Note: the PDK is modified. The flow below ran on IHP SG13G2 with a modified .lib file, in which the cells' delays, pin capacitances and power were randomly rescaled. The results are therefore not those of the original IHP SG13G2. The other PDK files (.lef, .gds, wire RC) are unchanged.

==> config.mk <==
export PLATFORM = ihp-sg13g2
export DESIGN_NAME = memory_arbiter
export DESIGN_NICKNAME = d
export VERILOG_FILES = /design/src/rtl/memory_arbiter_pkg.sv /design/src/rtl/memory_arbiter_starve_counter.sv /design/src/rtl/memory_arbiter.sv
export SDC_FILE = /design/constraint.sdc
export NUM_CORES = 1
export LEC_CHECK = 0
export BUFFER_PORTS_ARGS = -buffer_cell sg13g2_buf_2
export CAP_MARGIN = 20
export CORE_MARGIN = 25
export CORE_UTILIZATION = 55
export DETAILED_ROUTE_END_ITERATION = 16
export HOLD_SLACK_MARGIN = 0.06
export LIB_FILES = /design/modified/sg13g2_stdcell_typ_1p20V_25C.lib
export PLACE_DENSITY = 0.88
export SLEW_MARGIN = 20
export SYNTH_ARGS = -nofsm -noshare
export SYNTH_HDL_FRONTEND = slang
export SYNTH_SLANG_ARGS = --single-unit
==> constraint.sdc <==
create_clock -name CLK -period 3 [get_ports CLK]
set_input_delay 0.15 -clock CLK [delete_from_list [all_inputs] [get_ports CLK]]
set_output_delay 0.15 -clock CLK [all_outputs]
set_load 0.1 [all_outputs]
==> src/rtl/memory_arbiter_pkg.sv <==
// Shared types for the unified-RAM arbiter: word type, FSM states, helpers.
package memory_arbiter_pkg;

    localparam int unsigned WORD_W = 32;

    typedef logic [WORD_W-1:0] word_t;

    typedef enum logic [2:0] {
        IDLE,
        IREAD,
        DREAD,
        DWRITE,
        DONE,
        ERROR
    } arb_state_t;

    // True while a RAM strobe is being driven.
    function automatic logic is_access(arb_state_t s);
        return (s == IREAD) || (s == DREAD) || (s == DWRITE);
    endfunction

endpackage

==> src/rtl/memory_arbiter_starve_counter.sv <==
// Saturating counter of data grants made while a fetch is waiting.
module memory_arbiter_starve_counter #(
    parameter int unsigned MAX = 4
) (
    input  logic i_clk,
    input  logic i_rst,
    input  logic i_clear,
    input  logic i_inc,
    output logic o_at_max
);

    localparam int unsigned CNT_W = (MAX < 1) ? 1 : $clog2(MAX + 1);

    logic [CNT_W-1:0] r_count;

    assign o_at_max = (r_count >= CNT_W'(MAX));

    // Clear wins over increment; hold once saturated.
    always_ff @(posedge i_clk) begin
        if (i_rst || i_clear) begin
            r_count <= '0;
        end else if (i_inc && !o_at_max) begin
            r_count <= r_count + CNT_W'(1);
        end
    end

endmodule

==> src/rtl/memory_arbiter.sv <==
// Arbiter sharing one single-ported RAM between instruction fetch and data port.
// Data has priority; a starvation counter forces a fetch grant, and a timeout
// parks the FSM in ERROR if the RAM never answers.
module memory_arbiter
    import memory_arbiter_pkg::*;
#(
    parameter int unsigned ADDR_W     = WORD_W,
    parameter int unsigned DATA_W     = WORD_W,
    parameter int unsigned STARVE_MAX = 4,
    parameter int unsigned TIMEOUT    = 255
) (
    input  logic              CLK,
    input  logic              RST,
    input  logic              iREN,
    input  logic [ADDR_W-1:0] iaddr,
    output logic [DATA_W-1:0] iload,
    output logic              iwait,
    input  logic              dREN,
    input  logic              dWEN,
    input  logic [ADDR_W-1:0] daddr,
    input  logic [DATA_W-1:0] dstore,
    output logic [DATA_W-1:0] dload,
    output logic              dwait,
    output logic              ramREN,
    output logic              ramWEN,
    output logic [ADDR_W-1:0] ramaddr,
    output logic [DATA_W-1:0] ramstore,
    input  logic [DATA_W-1:0] ramload,
    input  logic              ramready,
    output logic              memerr
);

    localparam int unsigned TMO_W = $clog2(TIMEOUT + 1);

    arb_state_t        r_state;
    arb_state_t        w_state_next;
    logic [ADDR_W-1:0] r_addr;
    logic [DATA_W-1:0] r_store;
    logic [DATA_W-1:0] r_iload;
    logic [DATA_W-1:0] r_dload;
    logic [TMO_W-1:0]  r_tmo;
    logic              r_port_i;
    logic              w_grant_i;
    logic              w_grant_dr;
    logic              w_grant_dw;
    logic              w_starve_max;

    assign ramaddr  = r_addr;
    assign ramstore = r_store;
    assign iload    = r_iload;
    assign dload    = r_dload;

    memory_arbiter_starve_counter #(
        .MAX (STARVE_MAX)
    ) u_starve (
        .i_clk    (CLK),
        .i_rst    (RST),
        .i_clear  (w_grant_i),
        .i_inc    ((w_grant_dr || w_grant_dw) && iREN),
        .o_at_max (w_starve_max)
    );

    // State register.
    always_ff @(posedge CLK) begin
        if (RST) begin
            r_state <= IDLE;
        end else begin
            r_state <= w_state_next;
        end
    end

    // Grant decision, access sequencing and handshake outputs.
    always_comb begin
        w_state_next = r_state;
        w_grant_i    = 1'b0;
        w_grant_dr   = 1'b0;
        w_grant_dw   = 1'b0;
        ramREN       = 1'b0;
        ramWEN       = 1'b0;
        iwait        = 1'b1;
        dwait        = 1'b1;
        memerr       = 1'b0;
        case (r_state)
            IDLE: begin
                // A starved fetch overrides data priority; write beats read.
                if (iREN && w_starve_max) begin
                    w_grant_i    = 1'b1;
                    w_state_next = IREAD;
                end else if (dWEN) begin
                    w_grant_dw   = 1'b1;
                    w_state_next = DWRITE;
                end else if (dREN) begin
                    w_grant_dr   = 1'b1;
                    w_state_next = DREAD;
                end else if (iREN) begin
                    w_grant_i    = 1'b1;
                    w_state_next = IREAD;
                end
            end
            IREAD, DREAD, DWRITE: begin
                ramREN = (r_state != DWRITE);
                ramWEN = (r_state == DWRITE);
                if (ramready) begin
                    w_state_next = DONE;
                end else if (r_tmo == TMO_W'(TIMEOUT - 1)) begin
                    w_state_next = ERROR;
                end
            end
            DONE: begin
                iwait        = !r_port_i;
                dwait        = r_port_i;
                w_state_next = IDLE;
            end
            ERROR: begin
                memerr = 1'b1;
            end
            default: begin
                w_state_next = IDLE;
            end
        endcase
    end

    // Address/store capture on grant, timeout count during access.
    always_ff @(posedge CLK) begin
        if (RST) begin
            r_addr   <= '0;
            r_store  <= '0;
            r_tmo    <= '0;
            r_port_i <= 1'b0;
        end else begin
            if (w_grant_i) begin
                r_addr   <= iaddr;
                r_port_i <= 1'b1;
            end else if (w_grant_dr || w_grant_dw) begin
                r_addr   <= daddr;
                r_port_i <= 1'b0;
            end
            if (w_grant_dw) begin
                r_store <= dstore;
            end
            if (w_grant_i || w_grant_dr || w_grant_dw) begin
                r_tmo <= '0;
            end else if (is_access(r_state) && !ramready) begin
                r_tmo <= r_tmo + TMO_W'(1);
            end
        end
    end

    // Read data capture; writes leave both load registers untouched.
    always_ff @(posedge CLK) begin
        if (RST) begin
            r_iload <= '0;
            r_dload <= '0;
        end else if (ramready && (r_state == IREAD)) begin
            r_iload <= ramload;
        end else if (ramready && (r_state == DREAD)) begin
            r_dload <= ramload;
        end
    end

endmodule

==> ihp-sg13g2_excerpts/config.mk <==
# Some lines of ihp-sg13g2/config.mk
# A value set with ?= is a default, which the design's own settings replace.
export DONT_USE_CELLS += \
sg13g2_lgcp_1 \
sg13g2_sighold \
sg13g2_slgcp_1 \
sg13g2_dfrbp_2
export IO_PLACER_V ?= Metal2
export IO_PLACER_H ?= Metal3
export CORE_MARGIN ?= 17.5
export PLACE_DENSITY ?= 0.65
export MIN_ROUTING_LAYER    ?= Metal2
export MAX_ROUTING_LAYER    ?= Metal5
==> ihp-sg13g2_excerpts/tech.lef <==
# Some lines of ihp-sg13g2/lef/sg13g2_tech.lef
LAYER Metal1
  TYPE ROUTING ;
  DIRECTION HORIZONTAL ;
  PITCH 0.42 ;
  WIDTH 0.16 ;
END Metal1
LAYER Metal2
  TYPE ROUTING ;
  DIRECTION VERTICAL ;
  PITCH 0.48 ;
  WIDTH 0.20 ;
END Metal2
LAYER Metal3
  TYPE ROUTING ;
  DIRECTION HORIZONTAL ;
  PITCH 0.42 ;
  WIDTH 0.20 ;
END Metal3
LAYER Metal4
  TYPE ROUTING ;
  DIRECTION VERTICAL ;
  PITCH 0.48 ;
  WIDTH 0.20 ;
END Metal4
LAYER Metal5
  TYPE ROUTING ;
  DIRECTION HORIZONTAL ;
  PITCH 0.42 ;
  WIDTH 0.20 ;
END Metal5
# Some lines of ihp-sg13g2/lef/sg13g2_stdcell.lef
SITE CoreSite
  CLASS CORE ;
  SIZE 0.48 BY 3.78 ;
END CoreSite
==> ihp-sg13g2_excerpts/setRC.tcl <==
# Some lines of ihp-sg13g2/setRC.tcl
# kohm/um and pF/um, for estimates until the routed wires are extracted.
set_layer_rc -layer Metal2 -resistance 2.53519E-03 -capacitance 1.69121E-04
set_layer_rc -layer Metal3 -resistance 1.54329E-03 -capacitance 1.82832E-04
set_layer_rc -layer Metal4 -resistance 6.31424E-04 -capacitance 1.66454E-04
set_layer_rc -layer Metal5 -resistance 6.84051E-04 -capacitance 8.57431E-05
set_wire_rc -signal -resistance 2.07259E-03 -capacitance 1.73072E-04
set_wire_rc -clock -resistance 2.48603E-03 -capacitance 1.44812E-04
==> ihp-sg13g2_excerpts/modified/cells.lib <==
/* Modified .lib (not the original IHP SG13G2 values) */
/* An excerpt, not the whole library; the values are the modified ones that the flow read. It holds,
   for a selection of cell families, the type with the most instances after synthesis of run 1. Some
   cells of the worst setup path after layout of run 1 are included. Delay tables are given for some
   arcs of that path, cut to the rows and columns near its slews and loads. Of an arc's conditions,
   only those that set its delay on the path are kept. Further tables are examples, with their first
   few index points only. Everything else is left out. */
/* /design/modified/sg13g2_stdcell_typ_1p20V_25C.lib (modified) */
library (sg13g2_stdcell_typ_1p20V_25C) {
  delay_model : table_lookup;
  capacitive_load_unit (1,pf);
  leakage_power_unit : "1pW";
  time_unit : "1ns";
  voltage_unit : "1V";
  nom_voltage : 1.2;
  power_lut_template (POWER_7x7ds1) {
    variable_1 : input_transition_time;
    variable_2 : total_output_net_capacitance;
  }
  lu_table_template (TIMING_DELAY_7x7ds1) {
    variable_1 : input_net_transition;
    variable_2 : total_output_net_capacitance;
  }
  power_lut_template (passive_POWER_7x1ds1) {
    variable_1 : input_transition_time;
  }
  cell (sg13g2_a21oi_1) {
    area : 9.072;
    cell_leakage_power : 133.938;
    pin (Y) {
      direction : "output";
      function : "!((A1*A2)+B1)";
      max_capacitance : 0.3;
      timing () {
        related_pin : "A1";
        timing_sense : negative_unate;
        timing_type : combinational;
        cell_rise (TIMING_DELAY_7x7ds1) {
          index_1 ("0.0186, 0.0966, 0.174");
          index_2 ("0.001, 0.0234");
          values ( \
            "0.0469102, 0.178703", \
            "0.0726478, 0.211162", \
            "0.0867366, 0.238452" \
          );
        }
      }
      internal_power () {
        related_pin : "B1";
        rise_power (POWER_7x7ds1) {
          index_1 ("0.0186, 0.0966, 0.174");
          index_2 ("0.001, 0.0234");
          values ( \
            "0.00191816, 0.00230087", \
            "0.00186732, 0.00208801", \
            "0.00199903, 0.00202253" \
          );
        }
      }
    }
    pin (A1) {
      direction : "input";
      capacitance : 0.00316462;
    }
    pin (A2) {
      direction : "input";
      capacitance : 0.00320196;
    }
    pin (B1) {
      direction : "input";
      capacitance : 0.0030222;
    }
  }
  cell (sg13g2_and2_1) {
    area : 9.072;
    cell_leakage_power : 82.566;
    pin (X) {
      direction : "output";
      function : "(A*B)";
      max_capacitance : 0.3;
      timing () {
        related_pin : "A";
        timing_sense : positive_unate;
        timing_type : combinational;
        cell_rise (TIMING_DELAY_7x7ds1) {
          index_1 ("0.0186, 0.0966, 0.174");
          index_2 ("0.001, 0.0234, 0.039");
          values ( \
            "0.0662975, 0.135082, 0.178785", \
            "0.0984872, 0.168245, 0.211872", \
            "0.119611, 0.190195, 0.234048" \
          );
        }
      }
    }
    pin (A) {
      direction : "input";
      capacitance : 0.00300022;
    }
    pin (B) {
      direction : "input";
      capacitance : 0.00299262;
    }
  }
  cell (sg13g2_buf_1) {
    area : 7.2576;
    cell_leakage_power : 121.349;
    pin (X) {
      direction : "output";
      function : "A";
      max_capacitance : 0.3;
      timing () {
        related_pin : "A";
        timing_sense : positive_unate;
        timing_type : combinational;
        cell_rise (TIMING_DELAY_7x7ds1) {
          index_1 ("0.0966, 0.174, 0.3294, 0.6408");
          index_2 ("0.039, 0.0648");
          values ( \
            "0.189017, 0.259396", \
            "0.210056, 0.280553", \
            "0.241262, 0.311441", \
            "0.286275, 0.356364" \
          );
        }
      }
    }
    pin (A) {
      direction : "input";
      capacitance : 0.00262553;
    }
  }
  cell (sg13g2_dfrbpq_1) {
    area : 48.9888;
    cell_leakage_power : 275.679;
    pin (Q) {
      direction : "output";
      function : "IQ";
      max_capacitance : 0.3;
      timing () {
        related_pin : "CLK";
        timing_sense : non_unate;
        timing_type : rising_edge;
        cell_rise (TIMING_DELAY_7x7ds1) {
          index_1 ("0.0186, 0.0966");
          index_2 ("0.001, 0.0234");
          values ( \
            "0.198516, 0.281376", \
            "0.246231, 0.329822" \
          );
        }
      }
    }
    pin (CLK) {
      direction : "input";
      capacitance : 0.00240962;
      internal_power () {
        rise_power (passive_POWER_7x1ds1) {
          index_1 ("0.0186, 0.0966, 0.174");
          values ( \
            "0.0156865, 0.0151379, 0.0151754" \
          );
        }
      }
    }
    pin (D) {
      direction : "input";
      capacitance : 0.00123507;
    }
    pin (RESET_B) {
      direction : "input";
      capacitance : 0.00442539;
    }
    ff (IQ,IQN) {
      clear : "RESET_B'";
      clocked_on : "CLK";
      next_state : "D";
    }
  }
  cell (sg13g2_dlygate4sd3_1) {
    area : 16.3296;
    pin (X) {
      direction : "output";
      function : "A";
      max_capacitance : 0.3;
      timing () {
        related_pin : "A";
        timing_sense : positive_unate;
        timing_type : combinational;
        cell_fall (TIMING_DELAY_7x7ds1) {
          index_1 ("0.0186, 0.0966");
          index_2 ("0.001, 0.0234");
          values ( \
            "0.351751, 0.428311", \
            "0.394033, 0.47057" \
          );
        }
      }
    }
    pin (A) {
      direction : "input";
      capacitance : 0.00174203;
    }
  }
  cell (sg13g2_inv_1) {
    area : 5.4432;
    cell_leakage_power : 40.9521;
    pin (Y) {
      direction : "output";
      function : "!(A)";
      max_capacitance : 0.3;
      timing () {
        related_pin : "A";
        timing_sense : negative_unate;
        timing_type : combinational;
        cell_rise (TIMING_DELAY_7x7ds1) {
          index_1 ("0.0186, 0.0966");
          index_2 ("0.001, 0.0234, 0.039");
          values ( \
            "0.0228268, 0.0942356, 0.142232", \
            "0.0442151, 0.141391, 0.1913" \
          );
        }
      }
    }
    pin (A) {
      direction : "input";
      capacitance : 0.00260938;
    }
  }
  cell (sg13g2_mux2_1) {
    area : 18.144;
    cell_leakage_power : 167.511;
    pin (X) {
      direction : "output";
      function : "(!S*A0)+(S*A1)";
      max_capacitance : 0.3;
      timing () {
        related_pin : "S";
        timing_sense : negative_unate;
        timing_type : combinational;
        when : "(A0 * !A1)";
        cell_fall (TIMING_DELAY_7x7ds1) {
          index_1 ("0.174, 0.3294, 0.6408");
          index_2 ("0.001, 0.0234, 0.039");
          values ( \
            "0.208727, 0.279885, 0.319195", \
            "0.241685, 0.312944, 0.352146", \
            "0.28989, 0.361176, 0.40048" \
          );
        }
      }
    }
    pin (A0) {
      direction : "input";
      capacitance : 0.00269713;
    }
    pin (A1) {
      direction : "input";
      capacitance : 0.00279807;
    }
    pin (S) {
      direction : "input";
      capacitance : 0.0048988;
    }
  }
  cell (sg13g2_nand2_1) {
    area : 7.2576;
    cell_leakage_power : 47.9349;
    pin (Y) {
      direction : "output";
      function : "!(A*B)";
      max_capacitance : 0.3;
      timing () {
        related_pin : "A";
        timing_sense : negative_unate;
        timing_type : combinational;
        cell_fall (TIMING_DELAY_7x7ds1) {
          index_1 ("0.0186, 0.0966, 0.174");
          index_2 ("0.001, 0.0234, 0.039");
          values ( \
            "0.0247224, 0.101796, 0.154064", \
            "0.0434036, 0.135791, 0.188745", \
            "0.0539336, 0.164982, 0.221556" \
          );
        }
      }
      internal_power () {
        related_pin : "B";
        rise_power (POWER_7x7ds1) {
          index_1 ("0.0186, 0.0966");
          index_2 ("0.001, 0.0234, 0.039");
          values ( \
            "0.00262787, 0.00282663, 0.00279338", \
            "0.00242235, 0.00264324, 0.00265024" \
          );
        }
      }
    }
    pin (A) {
      direction : "input";
      capacitance : 0.00352083;
    }
    pin (B) {
      direction : "input";
      capacitance : 0.00363331;
    }
  }
  cell (sg13g2_nor2b_1) {
    area : 9.072;
    cell_leakage_power : 95.0883;
    pin (Y) {
      direction : "output";
      function : "!(A+!B_N)";
      max_capacitance : 0.3;
      timing () {
        related_pin : "A";
        timing_sense : negative_unate;
        timing_type : combinational;
        cell_rise (TIMING_DELAY_7x7ds1) {
          index_1 ("0.0186, 0.0966");
          index_2 ("0.001, 0.0234");
          values ( \
            "0.0441525, 0.21011", \
            "0.0728176, 0.2542" \
          );
        }
      }
    }
    pin (A) {
      direction : "input";
      capacitance : 0.00356665;
    }
    pin (B_N) {
      direction : "input";
      capacitance : 0.00276443;
    }
  }
  cell (sg13g2_o21ai_1) {
    area : 9.072;
    cell_leakage_power : 122.841;
    pin (Y) {
      direction : "output";
      function : "!((A1+A2)*B1)";
      max_capacitance : 0.3;
      timing () {
        related_pin : "B1";
        timing_sense : negative_unate;
        timing_type : combinational;
        when : "(!A1 * A2)";
        cell_rise (TIMING_DELAY_7x7ds1) {
          index_1 ("0.0966, 0.174, 0.3294");
          index_2 ("0.0234, 0.039, 0.0648");
          values ( \
            "0.12075, 0.164558, 0.235529", \
            "0.150429, 0.197826, 0.270396", \
            "0.198092, 0.255784, 0.337145" \
          );
        }
      }
    }
    pin (A1) {
      direction : "input";
      capacitance : 0.00428187;
    }
    pin (A2) {
      direction : "input";
      capacitance : 0.00424256;
    }
    pin (B1) {
      direction : "input";
      capacitance : 0.00407623;
    }
  }
  cell (sg13g2_or4_1) {
    area : 14.5152;
    cell_leakage_power : 69.501;
    pin (X) {
      direction : "output";
      function : "(A+B+C+D)";
      max_capacitance : 0.3;
      timing () {
        related_pin : "A";
        timing_sense : positive_unate;
        timing_type : combinational;
        cell_rise (TIMING_DELAY_7x7ds1) {
          index_1 ("0.0186, 0.0966, 0.174");
          index_2 ("0.001, 0.0234, 0.039");
          values ( \
            "0.0898415, 0.182464, 0.24123", \
            "0.147138, 0.239557, 0.298343", \
            "0.186731, 0.280792, 0.339364" \
          );
        }
      }
    }
    pin (A) {
      direction : "input";
      capacitance : 0.00289839;
    }
    pin (B) {
      direction : "input";
      capacitance : 0.00279681;
    }
    pin (C) {
      direction : "input";
      capacitance : 0.00276012;
    }
    pin (D) {
      direction : "input";
      capacitance : 0.00266816;
    }
  }
  cell (sg13g2_tiehi) {
    area : 7.2576;
    cell_leakage_power : 52.2595;
    pin (L_HI) {
      direction : "output";
      function : "1";
    }
  }
  cell (sg13g2_xnor2_1) {
    area : 14.5152;
    cell_leakage_power : 208.401;
    pin (Y) {
      direction : "output";
      function : "!(A^B)";
      max_capacitance : 0.3;
      timing () {
        related_pin : "A";
        timing_sense : non_unate;
        timing_type : combinational;
        cell_rise (TIMING_DELAY_7x7ds1) {
          index_1 ("0.0186, 0.0966");
          index_2 ("0.001, 0.0234, 0.039");
          values ( \
            "0.0505884, 0.173366, 0.257003", \
            "0.0762022, 0.203282, 0.287257" \
          );
        }
      }
    }
    pin (A) {
      direction : "input";
      capacitance : 0.00539692;
    }
    pin (B) {
      direction : "input";
      capacitance : 0.00488478;
    }
  }
}
(results with the modified .lib)
======== The excerpt's cells in the synthesized netlist of run 1 ========
instances and area
  library cell                   number  area (sq um)
  nand2_1                        225     1633.0
  dfrbpq_1                       143     7005.4
  a21oi_1                        108     979.8
  inv_1                          48      261.3
  mux2_1                         28      508.0
  buf_1                          21      152.4
  nor2b_1                        20      181.4
  o21ai_1                        16      145.2
  and2_1                         7       63.5
  or4_1                          4       58.1
  xnor2_1                        4       58.1
  tiehi                          1       7.3
  types not in the excerpt (21)  116     1453.3
  total                          741     12506.7

======== Slew, load and delay along the final worst setup path of run 1 ========
Extracted parasitics: loads include the wires, and delays are computed at the effective capacitance, not at the whole load.
launch
  path kind ............................... register -> register
  launch clock arrival .................... 0.3746 ns
arcs
  library cell   pins    transitions  input wire delay (ns)  input slew (ns)  load capacitance (pF)  arc delay (ns)
  dfrbpq_1       CLK->Q  rise->rise   0.0000                 0.0253           0.0171                 0.2620
  nand2_1        A->Y    rise->fall   0.0002                 0.0981           0.0205                 0.1241
  o21ai_1        B1->Y   fall->rise   0.0003                 0.1114           0.0273                 0.1373
  buf_1          A->X    rise->rise   0.0003                 0.2402           0.0538                 0.2628
  buf_1          A->X    rise->rise   0.0006                 0.2195           0.0583                 0.2715
  mux2_1         S->X    rise->fall   0.0006                 0.2371           0.0033                 0.2294
  dlygate4sd3_1  A->X    fall->fall   0.0000                 0.0392           0.0047                 0.3755
  o21ai_1        A2->Y   fall->rise   0.0000                 0.0407           0.0099                 0.1068
end of the path
  arrival ................................. 2.1462 ns
  data required time ...................... 3.1987 ns
  slack ................................... 1.0525 ns

(results with the modified .lib)
==> metrics.txt, run 1 <==
status=finished, violations left; failing checks=fanout limit; Worst-path clk slew=30 ps; Worst-Skew Late Latency=about 380 ps; Worst Tran Pin Value=288.0 ps; hold crit path type=primary input to register; HPWL Detailed=26330 um; setup_tns=0 ps; initial core utilization=56.47%; Non-Filler Instances=1310; Setup crit start kind=register; Seq/Total Area, Yosys=a little under three fifths; syn_area_per_cell=about 17 um^2; H-tree depth=5; Rel. slew slack=88.51%; share of cells above drive strength 1=about a quarter; commonest non-fill, non-tap cell in the layout=buf_2; gpl congestion=0.5840; DR iter-0 viols=846; vias per cell=approximately 6; DP Cell Count=1152; routed vias=7981; CP Class=register to register; Synth warnings=1; gr usage total=about 14%; TritonCTS buffer count=49; Tap Cells=0; pwr dens=469.8 nW/um^2; post-CTS sizing=0; CTS Root Cell=buf_8; Pwr Total=8.844 mW; drt drc=0; vias in the first global route=roughly 7800; FF/Latch Area=around 7000 um^2; mapped cell area=about 13000 um^2; number of max-cap violations=0; Data arrival, critical path=roughly 2200 ps; Yosys reg bits=143; share of the clock period used by the worst path=64.92%; RSZ-0062 raised after global routing=no; io pins=~270; final wirelength=44070 um; Slew Viols, Final=0; crit path max fanout=8; area of the multi-input gates=4545 um^2; Synth-to-Final Area Change=50.53%; # diodes=0; first-pass GRT wire length=62690 um; XOR/XNOR share of the synthesized area=0.8124%; Die Span X=around 200 um; post-synthesis compound-gate area fraction=a little under an eighth; slowest cell on the critical path=dlygate4sd3_1; pin count of the biggest net entering global routing=17; Clock Skew=10.34 ps; ANT nets after route=0; Max VDD drop=9.469 mV; multiplexer share of the synthesized area=4.062%; Vert. Die Dim=roughly 200 um; largest family of logic cells by synthesized area=simple AND/OR/NAND/NOR gates; most frequent cells in the layout=buf_2, nand2_1, dfrbpq_1, tiehi, a21oi_1; element type at the critical path end=register; post-layout util=between 80% and 90%; WP data required=3200 ps; grt ovf=0; Simple-Gate Fraction of Synth Area=19.92%; post-route minimum period=between 1500 and 2000 ps; synthesized instance count=roughly 740; routed len/inst=about 34 um; slowest cell delay on critical path=380 ps; Fill cells=665; total core area=approximately 22000 um^2; die area=40320 um^2; CTS tree=built; leakage=357.4 nW; reg-to-reg slack, setup=1050 ps; final hold vios=0; pins over their fanout limit=1; Final setup viols=0; initial antenna violation count=0; drt pass-1 iters=5; count of different cell masters after synthesis=33; Peak Freq=around 500 MHz; Port Buf Inserts=266; Max clock buf depth=3; CTS Sinks=143; # rows=39; critical path, cell by cell=nand2_1 -> o21ai_1 -> buf_1 -> buf_1 -> mux2_1 -> dlygate4sd3_1 -> o21ai_1; final net count=1431
-- final cells by class --
class / instances / area share (%)
inverter: 48 / 1.388
multi-input combinational: 491 / 24.14
clock buffer: 49 / 7.990
timing repair buffer: 421 / 23.32
tie: 143 / 5.513
sequential: 143 / 37.21
clock inverter: 15 / 0.4337
-- registers in the layout, indices dropped and copies added, names as in the netlist --
register and flops:
u_starve.r_count 3, r_state 3, iload 32, dload 32, r_port_i 1, r_tmo 8
ramstore 32, ramaddr 32
-- routing by layer --
layer	vias up	share of wire, %	global-route usage, %	routed length [um]
Metal1	3519	-	-	-
Metal2	3834	50	37.52	21940
Metal3	616	37	18.27	16250
Metal4	12	13	4.058	5813
Metal5	-	0.16	0	69
-- cell usage after synthesis --
library cell  count  area, um^2
nand2b_1          4       36.29
or2_1             2       18.14
nand3_1           6       54.43
nor2_2            2       21.77
o21ai_1          16       145.2
and2_1            7       63.50
nand3b_1          3       38.10
buf_4            10       145.2
nor2_1           10       72.58
dfrbpq_1        143        7005
a221oi_1         19       275.8
nor3_1            7       63.50
inv_1            48       261.3
buf_2            17       154.2
buf_8            10       235.9
nor2b_2           1       12.70
mux2_1           28       508.0
or3_1             3       38.10
and3_1            2       25.40
xnor2_1           4       58.06
xor2_1            3       43.55
a21oi_1         108       979.8
nand4_1           2       21.77
nor2b_1          20       181.4
buf_1            21       152.4
nand2_2           2       21.77
a21oi_2           3       43.55
tiehi             1       7.258
nor4_1            7       76.20
nor4_2            1       21.77
nor3_2            2       32.66
nand2_1         225        1633
or4_1             4       58.06
-- worst max-delay path, delay by kind of cell, from the launching register on --
family	cells	cell delay [ps]
and+or+nand+nor	1	120
AOI/OAI and AO/OA	2	250
DFF	1	260
muxes	1	230
buffers and inverters	3	910
-- power by group --
group          internal, mW  switching, mW
combinational         0.510           1.71
sequential             4.26          0.145
clock                  1.43          0.785
-- logic make-up (layout without fill, tap and decap cells) --
family / after synthesis / in the layout
simple gates: 310 / 310
compound gates: 146 / 146
flops: 143 / 143
buf+inv: 106 / 533
mux: 28 / 28
xor+xnor: 7 / 7
other cells: 1 / 143
-- timing repair --
action | CTS | global route
setup buffers | 0 | 0
hold buffers | 94 | 0
hold endpoints to repair | 115 | 0
endpoints found under the setup margin | 0 | 0
-- stage by stage --
step	setup WS, ps	instance area, um^2	hold WS, ps
floorplan	1696	13540	260.8
finish	1052	18830	74.43
CTS	1151	18830	62.71
global placement	1402	15710	318.3
global route	984.9	18830	79.13
detailed placement	1295	15710	321.7
-- final timing paths --
kind                               startpoint                        to  cells past startpoint
max          u_starve.r_count[2]$_SDFFE_PP0P_  ramaddr[22]$_SDFFE_PP0P_                      7
min                                 daddr[18]  ramaddr[18]$_SDFFE_PP0P_                      4
min reg2reg          ramaddr[28]$_SDFFE_PP0P_  ramaddr[28]$_SDFFE_PP0P_                      2
max reg2reg  u_starve.r_count[2]$_SDFFE_PP0P_  ramaddr[22]$_SDFFE_PP0P_                      7
Note: power is estimated with default switching activity, not from simulation.
==> inputs of run 2 (changes only) <==
--- a/config.mk
+++ b/config.mk
@@ -8,11 +8,11 @@
 export BUFFER_PORTS_ARGS = -buffer_cell sg13g2_buf_2
 export CAP_MARGIN = 20
 export CORE_MARGIN = 25
-export CORE_UTILIZATION = 55
+export CORE_UTILIZATION = 51
 export DETAILED_ROUTE_END_ITERATION = 16
 export HOLD_SLACK_MARGIN = 0.06
 export LIB_FILES = /design/modified/sg13g2_stdcell_typ_1p20V_25C.lib
-export PLACE_DENSITY = 0.88
+export PLACE_DENSITY = 0.82
 export SLEW_MARGIN = 20
 export SYNTH_ARGS = -nofsm -noshare
 export SYNTH_HDL_FRONTEND = slang
==> constraint.sdc (replaced) <==
create_clock -name CLK -period 1.9 [get_ports CLK]
set_input_delay 0.095 -clock CLK [delete_from_list [all_inputs] [get_ports CLK]]
set_output_delay 0.095 -clock CLK [all_outputs]
set_load 0.1 [all_outputs]
(results with the modified .lib)
==> metrics.txt, run 2 (same netlist as run 1, synthesis figures left out) <==
Port Buf Inserts=266 (unchanged); Synth-to-Final Area Change=55.13%; routed wl Metal3=14640 um (-9.9%); routed vias=7707 (-3.4%); final hold vios=0 (unchanged); pin count of the biggest net entering global routing=17 (unchanged); RSZ-0062 raised after global routing=no; hold crit path type=primary input to register; share of the clock period used by the worst path=92.75% (+28 points); status=finished, violations left; Finished Cell Area=19400 um^2 (+3.1%); Worst-Skew Late Latency=390 ps (about the same); Rel. slew slack=89.20% (+0.69 points); CP Class=register to register; CTS Sinks=143 (unchanged); initial core utilization=51.73% (-4.7 points); Final setup viols=0 (unchanged); Setup crit start kind=register; setup_tns=0 ps (unchanged); # rows=41 (+5.1%); DP Cell Count=1162 (+0.87%); CTS Root Cell=buf_8; initial antenna violation count=0 (unchanged); Die Span X=206.6 um (+2.9%); final net count=1471 (+2.8%); Worst-path clk slew=30 ps (about the same); critical path, cell by cell=nor2b_2 -> and2_1 -> buf_1 -> nand2_1 -> a21oi_1 -> dlygate4sd3_1; die area=42680 um^2 (+5.9%); pwr dens=717.6 nW/um^2 (+53%); number of max-cap violations=0 (unchanged); HPWL Detailed=25950 um (-1.4%); final wirelength=40860 um (-7.3%); first-pass GRT wire length=59080 um (-5.8%); element type at the critical path end=register; slowest cell on the critical path=dlygate4sd3_1; pins over their fanout limit=1 (unchanged); failing checks=fanout limit; H-tree depth=5 (unchanged); gr usage total=12.64% (-1.7 points); WP data required=2140 ps (-1060 ps); crit path max fanout=8 (unchanged); Worst Tran Pin Value=270.7 ps (-17.32 ps); drt drc=0 (unchanged); post-route minimum period=1762 ps (-185.2 ps); Slew Viols, Final=0 (unchanged); DR iter-0 viols=620 (-27%); io pins=267 (unchanged); Vert. Die Dim=206.6 um (+2.9%); Max clock buf depth=3 (unchanged); routed len/inst=30.26 um (-10%); Tap Cells=0 (unchanged); Data arrival, critical path=2000 ps (-150 ps); drt pass-1 iters=5 (unchanged); Non-Filler Instances=1350 (+3.1%); critical path's top delay family=buffers and inverters; Routed Metal2 length=22190 um (+1.2%); Fill cells=841 (+26%); leakage=441.3 nW (+23%); most frequent cells in the layout=buf_2, nand2_1, dfrbpq_1, tiehi, dlygate4sd3_1; CTS tree=built; share of cells above drive strength 1=24.59% (-0.29 points); Clock Skew=21.40 ps (+11.06 ps); Peak Freq=567.4 MHz (+11%); vias in the first global route=7472 (-4.1%); routed wl Metal4=4015 um (-31%); CP bufs+invs=2 (-1); slowest cell delay on critical path=370 ps (about the same); # diodes=0 (unchanged); grt ovf=0 (unchanged); Max VDD drop=33.63 mV (+260%); gpl congestion=0.5966 (+2.2%); ANT nets after route=0 (unchanged); TritonCTS buffer count=49 (unchanged); Post-DP Area=15790 um^2 (+0.51%); total core area=24180 um^2 (+9.2%); vias per cell=5.709 (-6.3%); commonest non-fill, non-tap cell in the layout=buf_2
==> run 2: changes by cell type in the layout (fill, tap and decap cells not counted), sizes merged <==
cell and change:
dlygate4sd3 +28, buf +12
==> run 2: worst paths after layout <==
kind,startpoint,to,slack [ps],cells past startpoint
max,r_state[0]$_SDFFE_PP0P_,iload[24]$_SDFFE_PP0P_,140,6
max reg2reg,r_state[0]$_SDFFE_PP0P_,iload[24]$_SDFFE_PP0P_,140,6
min,iaddr[24],ramaddr[24]$_SDFFE_PP0P_,80,3
min reg2reg,ramaddr[14]$_SDFFE_PP0P_,ramaddr[14]$_SDFFE_PP0P_,340,2
==> run 2: worst register-to-register path: stages, from the launching register on <==
cell	delay [ps]
dfrbpq_1	350
nor2b_2	270
and2_1	250
buf_1	240
nand2_1	80
a21oi_1	70
dlygate4sd3_1	370
==> run 2: final cells by class <==
| cell class | instances | area [um^2] | area share [%] |
|---|---|---|---|
| Clock buffer | 49 | 1504 | 7.753 |
| Clock inverter | 15 | 81.65 | 0.4208 |
| Inverter | 48 | 261.3 | 1.347 |
| Multi-Input combinational cell | 491 | 4545 | 23.43 |
| Sequential cell | 143 | 7005 | 36.11 |
| Tie cell | 143 | 1038 | 5.349 |
| Timing Repair Buffer | 461 | 4966 | 25.60 |
==> run 2: layer usage <==
metal	vias to the layer above	track usage, %	share of wire, %
Metal1	3616	-	-
Metal5	-	0	0.017
Metal2	3656	35.85	54
Metal3	433	15.66	36
Metal4	2	1.519	9.8
==> run 2: stage by stage <==
| step | setup WS, ps | power, mW | util, % | hold WS, ps |
|---|---|---|---|---|
| final | 137.7 | 13.92 | 80.25 | 84.09 |
| after global routing | 26.49 | 14.29 | 80.25 | 101.3 |
| after CTS | 136.6 | 13.78 | 80.09 | 60.72 |
| after detailed placement | 423.0 | 10.23 | 65.29 | 274.2 |
| after global placement | 492.9 | 10.18 | 65.29 | 269.5 |
| after floorplan | 651.3 | 9.630 | - | 205.8 |
==> run 2: what timing repair did <==
action                                  in CTS  in global routing
hold buffers                               122                  0
endpoints found under the setup margin       0                  4
endpoints found under the hold margin      130                  0
gates resized for setup                      0                  2
setup buffers                                0                  2
==> run 2: power by group <==
group,switching [mW],total (mW),internal (mW)
Combinational,2.67,3.53,0.856
Clock,1.18,3.44,2.26
Sequential,0.217,6.95,6.73
==> inputs of run 3 (changes only) <==
--- a/config.mk
+++ b/config.mk
@@ -8,11 +8,12 @@
 export BUFFER_PORTS_ARGS = -buffer_cell sg13g2_buf_2
 export CAP_MARGIN = 20
 export CORE_MARGIN = 25
-export CORE_UTILIZATION = 51
+export CORE_UTILIZATION = 40
+export CTS_CLUSTER_SIZE = 7
 export DETAILED_ROUTE_END_ITERATION = 16
 export HOLD_SLACK_MARGIN = 0.06
 export LIB_FILES = /design/modified/sg13g2_stdcell_typ_1p20V_25C.lib
-export PLACE_DENSITY = 0.82
+export PLACE_DENSITY = 0.66
 export SLEW_MARGIN = 20
 export SYNTH_ARGS = -nofsm -noshare
 export SYNTH_HDL_FRONTEND = slang
(results with the modified .lib)
==> metrics.txt, run 3 (same netlist as run 1, synthesis figures left out) <==
Tap Cells=0 (unchanged); post-route minimum period=1710 ps (-51.87 ps); grt ovf=0 (unchanged); gr usage total=9.126% (-3.5 points); pin count of the biggest net entering global routing=17 (unchanged); Vert. Die Dim=226.8 um (+9.8%); Synth-to-Final Area Change=56.68%; initial antenna violation count=0 (unchanged); routed vias=7028 (-8.8%); vias per cell=5.152 (-9.7%); crit path max fanout=8 (unchanged); first-pass GRT wire length=52910 um (-10%); internal power=9.893 mW (+0.41%); drt pass-1 iters=4 (-1); pwr dens=704.7 nW/um^2 (-1.8%); post-route setup slack=189.6 ps (+51.87 ps); part of the power in the clock network=24.5% (-0.2 points); share of the clock period used by the worst path=90.02% (-2.7 points); final hold vios=0 (unchanged); RSZ-0062 raised after global routing=no; switch share=28.35% (-0.88 points); # diodes=0 (unchanged); TritonCTS buffer count=49 (unchanged); CTS Sinks=143 (unchanged); Clock Skew=11.97 ps (-9.436 ps); Worst-Skew Late Latency=380 ps (about the same); share of cells above drive strength 1=24.41% (-0.18 points); pre-CTS setup slack=347.0 ps (-75.98 ps); io pins=267 (unchanged); Port Buf Inserts=266 (unchanged); switching power=3.915 mW (-3.8%); ANT nets after route=0 (unchanged); Die Span X=226.8 um (+9.8%); CTS Root Cell=buf_8; Metal4 Track Usage GR=0.6644% (-0.86 points); vias in the first global route=7270 (-2.7%); commonest non-fill, non-tap cell in the layout=buf_2; initial core utilization=40.83% (-11 points); H-tree depth=5 (unchanged); die area=51450 um^2 (+21%); final wirelength=35600 um (-13%); Max VDD drop=10.69 mV (-68%); element type at the critical path end=register; CP Class=register to register; Peak Freq=584.6 MHz (+3.0%); Post-DP Area=15810 um^2 (+0.16%); Worst-path clk slew=20 ps (about the same); # rows=46 (+12%); Rel. slew slack=89.01% (-0.19 points); Data arrival, critical path=1910 ps (-90 ps); drt drc=0 (unchanged); number of max-cap violations=0 (unchanged); status=finished, violations left; Setup crit start kind=register; final net count=1485 (+0.95%); Metal2 Usage GRT=23.87% (-12 points); Pwr Total=13.81 mW (-0.82%); Max clock buf depth=3 (unchanged); setup_tns=0 ps (unchanged); hold crit path type=primary input to register; Final setup viols=0 (unchanged); DR iter-0 viols=404 (-35%); gpl congestion=0.5827 (-2.3%); Comb pwr share=25.4% (about the same); WP data required=2100 ps (-40 ps); Slew Viols, Final=0 (unchanged); GRT Max-Usage Layer=Metal2; leakage=764.0 nW (+73%); routed len/inst=26.10 um (-14%); Finished Cell Area=19600 um^2 (+1.0%); HPWL Detailed=26590 um (+2.5%); Metal3 GRT Util=13.21% (-2.5 points); CTS tree=built; most frequent cells in the layout=buf_2, nand2_1, dfrbpq_1, tiehi, dlygate4sd3_1; Worst Tran Pin Value=275.5 ps (+4.829 ps); total core area=30630 um^2 (+27%); failing checks=fanout limit; Seq pwr share=50.1% (+0.2 points); pins over their fanout limit=1 (unchanged)
[run 3: cell count changes in the layout (fill, tap and decap cells not counted), sizes merged]
| cell | change |
|---|---|
| buf | +3 |
| dlygate4sd3 | +11 |
[run 3: through the flow]
stage / hold WS [ps] / util, % / cells
after floorplan: 205.8 / - / 883
after global placement: 269.9 / 51.62 / 1164
after detailed placement: 272.8 / 51.62 / 1164
after CTS: 72.26 / 63.83 / 1360
after global routing: 87.96 / 63.97 / 1364
final: 87.35 / 63.97 / 1364
[run 3: area by class of cell]
cell class                      instances  area [um^2]
Clock buffer                           49         1504
Clock inverter                         15        81.65
Fill cell                            1532        11040
Inverter                               48        261.3
Multi-Input combinational cell        491         4545
Sequential cell                       143         7005
Tie cell                              143         1038
Timing Repair Buffer                  475         5160
[run 3: per-layer routing]
layer | vias to the layer above | wire length (um)
Metal1 | 3640 | -
Metal2 | 3218 | 19570
Metal3 | 170 | 14340
Metal4 | 0 | 1693
Metal5 | - | 0
[run 3: power by group through the flow]
stage	Combinational, mW	Clock (mW)	Sequential [mW]
floorplan	1.21	0	8.42
global placement	3.26	0	6.96
detailed placement	3.29	0	6.97
CTS	3.48	3.41	6.92
finish	3.51	3.38	6.92
global route	3.71	3.56	6.96
[run 3: path summary, 6_finish.rpt]
check                                    from                        to  slack [ps]  cells past startpoint
max          u_starve.r_count[2]$_SDFFE_PP0P_   ramaddr[1]$_SDFFE_PP0P_         190                      7
min                                 iaddr[23]  ramaddr[23]$_SDFFE_PP0P_          90                      4
max reg2reg  u_starve.r_count[2]$_SDFFE_PP0P_   ramaddr[1]$_SDFFE_PP0P_         190                      7
min reg2reg          ramaddr[14]$_SDFFE_PP0P_  ramaddr[14]$_SDFFE_PP0P_         330                      2
[run 3: what timing repair did]
| item | in CTS | in global routing |
|---|---|---|
| hold buffers | 132 | 1 |
| gates resized for setup | 0 | 2 |
| setup endpoints to repair | 0 | 12 |
| setup buffers | 0 | 3 |
| hold endpoints to repair | 129 | 1 |
[run 3: critical path: stages (launching register included)]
cell and delay (ps):
dfrbpq_1 260, nand2_1 110, o21ai_1 70, buf_2 180, buf_1 210, mux2_1 220
dlygate4sd3_1 390, o21ai_1 110
